File: src/rtl/clock_source_programmable.sv
// Multi-channel programmable clock generator.
// Each channel produces a registered square wave from one reference clock.
// High time, low time, initial level and enable are reprogrammed at run time
// through a valid/ready config port. A new setting is applied only where the
// output would go LOW->HIGH (or on the first edge when the channel is
// disabled), so no output ever shows a runt pulse.
//
// Config handshake: a transfer happens on a rising edge when cfgValid and
// cfgReady are both high. cfgReady is combinational: it is low only while the
// addressed channel already holds an unapplied config. Requests to a channel
// index >= NUM_CHANNELS see cfgReady high and are dropped.
module clock_source_programmable #(
    parameter int NUM_CHANNELS = 4,
    parameter int COUNT_WIDTH  = 16,
    parameter int DEFAULT_HIGH = 1,
    parameter int DEFAULT_LOW  = 1,
    parameter bit DEFAULT_INIT = 1'b0,
    localparam int CH_W = (NUM_CHANNELS > 1) ? $clog2(NUM_CHANNELS) : 1
) (
    input  logic                    clock,
    input  logic                    resetN,
    input  logic                    cfgValid,
    output logic                    cfgReady,
    input  logic [CH_W-1:0]         cfgChannel,
    input  logic [COUNT_WIDTH-1:0]  cfgHigh,
    input  logic [COUNT_WIDTH-1:0]  cfgLow,
    input  logic                    cfgInit,
    input  logic                    cfgEnable,
    output logic [NUM_CHANNELS-1:0] clockOut,
    output logic [NUM_CHANNELS-1:0] risePulse,
    output logic [NUM_CHANNELS-1:0] pending
);

    typedef enum logic {
        PH_LOW  = 1'b0,
        PH_HIGH = 1'b1
    } phase_t;

    localparam int SEL_N   = 2 ** CH_W;
    localparam int DEF_LEN = DEFAULT_INIT ? DEFAULT_HIGH : DEFAULT_LOW;
    localparam logic [COUNT_WIDTH-1:0] DEF_HIGH = COUNT_WIDTH'(DEFAULT_HIGH);
    localparam logic [COUNT_WIDTH-1:0] DEF_LOW  = COUNT_WIDTH'(DEFAULT_LOW);
    localparam logic [COUNT_WIDTH-1:0] DEF_CNT  =
        COUNT_WIDTH'((DEF_LEN > 1) ? DEF_LEN - 1 : 0);

    // Counter reload for a phase of length len; a zero length counts as 1.
    function automatic logic [COUNT_WIDTH-1:0] len_m1(input logic [COUNT_WIDTH-1:0] len);
        return (len == '0) ? '0 : len - COUNT_WIDTH'(1);
    endfunction

    logic [SEL_N-1:0] ready_vec;

    // Ready per addressable index; indices past the last channel always accept.
    always_comb begin
        ready_vec = '1;
        ready_vec[NUM_CHANNELS-1:0] = ~pending;
    end

    assign cfgReady = ready_vec[cfgChannel];

    for (genvar i = 0; i < NUM_CHANNELS; i++) begin : g_ch
        logic [COUNT_WIDTH-1:0] act_high;
        logic [COUNT_WIDTH-1:0] act_low;
        logic                   act_en;
        logic [COUNT_WIDTH-1:0] pend_high;
        logic [COUNT_WIDTH-1:0] pend_low;
        logic                   pend_init;
        logic                   pend_en;
        logic                   pend_flag;
        logic [COUNT_WIDTH-1:0] cnt;
        logic                   rise_q;
        phase_t                 phase;
        logic                   accept;
        logic                   at_rise_edge;
        logic                   apply;

        // The active init level is not stored separately: on a disabled
        // channel it is simply the held phase.
        assign accept       = cfgValid && (cfgChannel == CH_W'(i)) && !pend_flag;
        assign at_rise_edge = act_en && (cnt == '0) && (phase == PH_LOW);
        assign apply        = pend_flag && (!act_en || at_rise_edge);

        // Per-channel phase machine, counter, config registers and rise strobe.
        always_ff @(posedge clock or negedge resetN) begin
            if (!resetN) begin
                act_high  <= DEF_HIGH;
                act_low   <= DEF_LOW;
                act_en    <= 1'b1;
                pend_high <= '0;
                pend_low  <= '0;
                pend_init <= 1'b0;
                pend_en   <= 1'b0;
                pend_flag <= 1'b0;
                cnt       <= DEF_CNT;
                phase     <= DEFAULT_INIT ? PH_HIGH : PH_LOW;
                rise_q    <= 1'b0;
            end else begin
                rise_q <= 1'b0;
                if (accept) begin
                    pend_high <= cfgHigh;
                    pend_low  <= cfgLow;
                    pend_init <= cfgInit;
                    pend_en   <= cfgEnable;
                    pend_flag <= 1'b1;
                end
                if (apply) begin
                    act_high  <= pend_high;
                    act_low   <= pend_low;
                    act_en    <= pend_en;
                    pend_flag <= 1'b0;
                    phase     <= pend_init ? PH_HIGH : PH_LOW;
                    rise_q    <= (phase == PH_LOW) && pend_init;
                    if (pend_en) begin
                        cnt <= pend_init ? len_m1(pend_high) : len_m1(pend_low);
                    end else begin
                        cnt <= '0;
                    end
                end else if (act_en) begin
                    if (cnt != '0) begin
                        cnt <= cnt - COUNT_WIDTH'(1);
                    end else if (phase == PH_LOW) begin
                        phase  <= PH_HIGH;
                        cnt    <= len_m1(act_high);
                        rise_q <= 1'b1;
                    end else begin
                        phase <= PH_LOW;
                        cnt   <= len_m1(act_low);
                    end
                end
            end
        end

        assign clockOut[i]  = (phase == PH_HIGH);
        assign risePulse[i] = rise_q;
        assign pending[i]   = pend_flag;
    end

endmodule

File: config.mk
export PLATFORM = asap7
export DESIGN_NAME = clock_source_programmable
export DESIGN_NICKNAME = d
export VERILOG_FILES = /design/src/rtl/clock_source_programmable.sv
export SDC_FILE = /design/constraint.sdc
export NUM_CORES = 1
export LEC_CHECK = 0
export BUFFER_PORTS_ARGS = -buffer_cell BUFx4_ASAP7_75t_R
export CAP_MARGIN = 20
export CORE_MARGIN = 1
export CORE_UTILIZATION = 63
export CORNER = WC
export DETAILED_ROUTE_END_ITERATION = 10
export GPL_TIMING_DRIVEN = 0
export HOLD_SLACK_MARGIN = 8.0
export PLACE_DENSITY = 0.79
export SYNTH_ARGS = -nofsm -noshare
export SYNTH_HDL_FRONTEND = slang
export SYNTH_SLANG_ARGS = --single-unit
File: constraint.sdc
# times in ps, capacitances in fF
create_clock -name clock -period 1420 [get_ports clock]
set_input_delay 142 -clock clock [delete_from_list [all_inputs] [get_ports clock]]
set_output_delay 142 -clock clock [all_outputs]
set_load 1 [all_outputs]
==> results <==
- The detailed router finished its first iteration with 635 violations.
- The analysis attributes to cell leakage a power of 3660 nW.
- The filler cell count in the final layout is 2,643.
- The critical path startpoint category is a flip-flop.
- In this run switching power makes up 36.9% of total power.
- In this run the vertical extent of the chip is 24.9 µm.
- After detailed routing, the average wire length per cell comes to 2.63 µm.
- The detailed router put a total of 2420 µm of wire on M2.
- The internal power of the cells totals 0.825 mW.
- The clock tree from TritonCTS is done.
- In the synthesized netlist the dominant register cell turns out to be DFFASRHQNx1_ASAP7_75t_R.
- Per report_power, the sequential group accounts for 42.6% of the total.
- Data on the critical path is required at its endpoint by 1278 ps.
- The region available for standard cell placement spans 517 µm².
- The detail route stage leaves a number of antenna-violating nets equal to 0.
- The worst setup path is captured at an output pin.
- Hold is met by 12.7 ps.
- Adding up every negative setup slack in the final design gives 0 ps.
- After detailed routing, the M4 layer carries 1080 µm of wire.
- The arrival time reported for the critical path endpoint is 455 ps.
- The number of max-cap violations is 0.
- The achievable frequency is 1670 MHz.
- In this run the cell area of the synthesized design comes to 329 µm².
- The post-CTS setup-driven buffer insertion count is 0.
- The cts-stage hold buffer count is 0.
- The detailed placement HPWL is 5650 µm.
- The number of diodes is 0.
- The yosys synthesis warning count is 1.
- At the pin with the least slew margin, the transition time is 217 ps.
- The fraction of final layout cells with drive strength greater than 1 is 31.6%.
- The count of distinct cell types in the synthesized netlist is 41.
- The flow ran to the end, and the final reports show no timing, DRC or antenna violations.
- The launch instance of the worst register-to-register path is g_ch[1].pend_high[1].
- Once the floorplan was initialized, standard cells occupied 63.7% of the core.
- The final number of hold-violating endpoints is 0.
- Clock skew on the completed layout was measured at 14.7 ps.
- Of all nets on the critical path, the largest fanout is 7.
- The sequential share of the synthesized area is 39.6%.
- The worst path uses 42.1% of the clock period.
- The area share of the leading cell type in the synthesized netlist is 39.6%.
- The average instance in the mapped netlist occupies 0.149 µm².
- After detailed routing, the total wire length is 7400 µm.
- After synthesis the netlist holds a flip-flop and latch count of 344.
- The CTS sink count is 344.
- In this run the power density over the cells is 3610 nW/µm².
- The worst register-to-register path has a depth of 7.
- In this run the clock root is driven by a BUFx8_ASAP7_75t_R.
- The placed instances occupy a cell area of 356 µm².
- Row generation in the floorplan step produced 84 rows.
- The critical path in this run is classified as reg -> out.
- In this run the worst hold path is classified as in -> async.
- Entering global routing, the biggest net connects 101 pins.
- CTS built an H-tree with a depth of 1.
- The number of global-route vias before repair came to 20,824.
- The overall routing resource usage is 14.3%.
- The async set-or-reset flop fraction in the synthesized netlist is 100%.
- The register-to-register setup slack is 871 ps.
- The global-route wire length before repair is 11,300 µm.
- Summing over every cut layer, the via total after detailed routing is 23,443.
- The worst pin sits at a relative slew slack of 32.1%.
- The area growth from synthesis to layout is 10.5%.
- Pin placement for this block handled 52 I/O pins.
- The buffer levels on the longest clock path is 3.
- In this run the critical register-to-register path is captured at g_ch[1].cnt[12].
- The number of pins with negative max-slew slack in the final report is 0.
- The final global-route overflow total is 0.
- The cell taking the most area after synthesis is DFFASRHQNx1_ASAP7_75t_R.
- Port buffering added 51 buffers.
- Clock tree synthesis inserted a total of 21 buffers.
- The later-pin clock latency in the skew report is 132 ps.
- The first TritonRoute pass finished after 6 iterations.
- The routability congestion estimate from global placement is 0.587.
- In the synthesized netlist, the number of instances is 2,211.
- The wire length on M3 is 3770 µm.
- The DRC violation count after routing is 0.
- The via density per instance is 8.34.
- The total net switching power is 0.485 mW.
- After the last flow step, the layout net total stands at 2,670.
- Of the total power, the clock network draws 12.8%.
- The share of power burned in combinational logic is 44.7%.
- Setup repair after global routing left no endpoint under its margin.
- The count of instances resized after the clock tree is built is 0.
- Yosys attributes the largest share of cell area to DFFASRHQNx1_ASAP7_75t_R, XNOR2x2_ASAP7_75t_R, AOI21x1_ASAP7_75t_R.
- The maximum vdd ir drop is 0.00117 V.
- After clock tree synthesis, the clock-pin slew on the worst setup and hold paths is 23 ps.
- The final design instance area without fill is 364 µm².
- The minimum clock period after layout is 597 ps.
- In this run the horizontal extent of the chip is 24.9 µm.
- The area of the die is 618 µm².
- Setup violations remaining at the end of the flow were counted as 0.
## sequential cells by signal (all words and copies together), names as in the netlist
register	flops
g_ch.pend_en	4
g_ch.pend_low	64
g_ch.act_en	4
g_ch.act_low	64
g_ch.rise_q	4
g_ch.cnt	64
g_ch.pend_init	4
g_ch.phase	4
g_ch.act_high	64
g_ch.pend_flag	4
g_ch.pend_high	64
## cell usage in the layout (no fill, tap or decap), types with 8 or more instances in the layout
cell type                instances
DFFASRHQNx1_ASAP7_75t_R        344
TIEHIx1_ASAP7_75t_R            344
XNOR2x2_ASAP7_75t_R            198
AOI21x1_ASAP7_75t_R            194
AND2x2_ASAP7_75t_R             193
AO21x1_ASAP7_75t_R             182
NOR2x1_ASAP7_75t_R             155
AND3x1_ASAP7_75t_R             142
BUFx2_ASAP7_75t_R              123
AND4x1_ASAP7_75t_R              96
NAND2x1_ASAP7_75t_R             61
OA21x2_ASAP7_75t_R              61
AO22x1_ASAP7_75t_R              58
AO221x1_ASAP7_75t_R             54
INVx1_ASAP7_75t_R               53
BUFx4_ASAP7_75t_R               50
OR2x2_ASAP7_75t_R               46
AND5x1_ASAP7_75t_R              40
AO32x1_ASAP7_75t_R              38
BUFx3_ASAP7_75t_R               36
OR3x1_ASAP7_75t_R               22
BUFx16f_ASAP7_75t_R             18
OA211x2_ASAP7_75t_R             17
AND5x2_ASAP7_75t_R              17
AND4x2_ASAP7_75t_R              12
BUFx6f_ASAP7_75t_R              10
OAI21x1_ASAP7_75t_R              9
XOR2x2_ASAP7_75t_R               8
AOI211x1_ASAP7_75t_R             8
## cells by family (layout without fill, tap and decap cells)
group	count (synthesis)	in the layout	share of synthesized area (%)
simple gates	794	794	23.3
buf+inv	226	316	4.98
xor+xnor	206	206	10.0
other cells	1	344	0.0133
compound gates	640	640	22.1
flops	344	344	39.6
## area by class of cell
| cell class | count | area, µm² | share of cell area (%) |
|---|---|---|---|
| multi-input combinational | 1640 | 182 | 50.1 |
| tap | 168 | 4.90 | 1.35 |
| buffer | 171 | 13.9 | 3.83 |
| sequential | 344 | 130 | 35.9 |
| tie | 344 | 15.0 | 4.14 |
| timing repair buffer | 54 | 6.65 | 1.83 |
| clock buffer | 30 | 7.65 | 2.10 |
| clock inverter | 6 | 0.452 | 0.124 |
| inverter | 55 | 2.43 | 0.669 |
## how the worst max path moves through the flow
stage / depth (start not counted) / to / from / slack, ps
2_1_floorplan: 6 / g_ch[0].cnt[13] / g_ch[0].pend_high[3] / 923
3_3_place_gp: 1 / g_ch[3].act_high[0] / resetN / 530
3_5_place_dp: 7 / g_ch[0].cnt[5] / g_ch[0].cnt[1] / 878
4_1_cts: 6 / cfgReady / g_ch[1].pend_flag / 811
5_1_grt: 6 / cfgReady / g_ch[1].pend_flag / 796
6_report: 6 / cfgReady / g_ch[1].pend_flag / 823
## power groups by stage
stage               clock, mW  combinational [mW]  sequential (mW)
floorplan                   0               0.509            0.528
global placement            0               0.571            0.559
detailed placement          0               0.580            0.561
CTS                     0.168               0.582            0.557
global route            0.175               0.610            0.568
finish                  0.168               0.587            0.559
## cell usage after synthesis (22+ instances only)
cell type,instances
AND2x2_ASAP7_75t_R,193
AND3x1_ASAP7_75t_R,142
AND4x1_ASAP7_75t_R,96
AND5x1_ASAP7_75t_R,40
AO21x1_ASAP7_75t_R,182
AO221x1_ASAP7_75t_R,54
AO22x1_ASAP7_75t_R,58
AO32x1_ASAP7_75t_R,38
AOI21x1_ASAP7_75t_R,194
BUFx2_ASAP7_75t_R,120
BUFx3_ASAP7_75t_R,36
DFFASRHQNx1_ASAP7_75t_R,344
INVx1_ASAP7_75t_R,53
NAND2x1_ASAP7_75t_R,61
NOR2x1_ASAP7_75t_R,155
OA21x2_ASAP7_75t_R,61
OR2x2_ASAP7_75t_R,46
OR3x1_ASAP7_75t_R,22
XNOR2x2_ASAP7_75t_R,198
## layer usage
| layer | up-vias | global-route usage [%] | share of wire, % |
|---|---|---|---|
| M5 | 6 | 1.78 | 1.6 |
| M6 | 4 | 0 | 0.014 |
| M4 | 105 | 3.19 | 15 |
| M7 | - | 0.100 | 0.081 |
| M2 | 13165 | 34.6 | 33 |
| M3 | 1759 | 30.2 | 51 |
| M1 | 8404 | - | - |
## critical path, cell delays in order, from the launching register on
cell	delay, ps
DFFASRHQNx1_ASAP7_75t_R	84
BUFx2_ASAP7_75t_R	51
INVx1_ASAP7_75t_R	50
OA211x2_ASAP7_75t_R	56
INVx1_ASAP7_75t_R	12
OA21x2_ASAP7_75t_R	28
BUFx4_ASAP7_75t_R	41
## metrics by stage
step	setup WS, ps	total power, mW	utilization (%)	cells
after floorplan	923	1.04	-	2554
after global placement	530	1.13	68.5	2773
after detailed placement	878	1.14	68.8	2776
after CTS	811	1.31	70.4	2812
after global routing	796	1.35	70.4	2812
final	823	1.31	70.4	2812
Power figures use the tool's default switching activity.
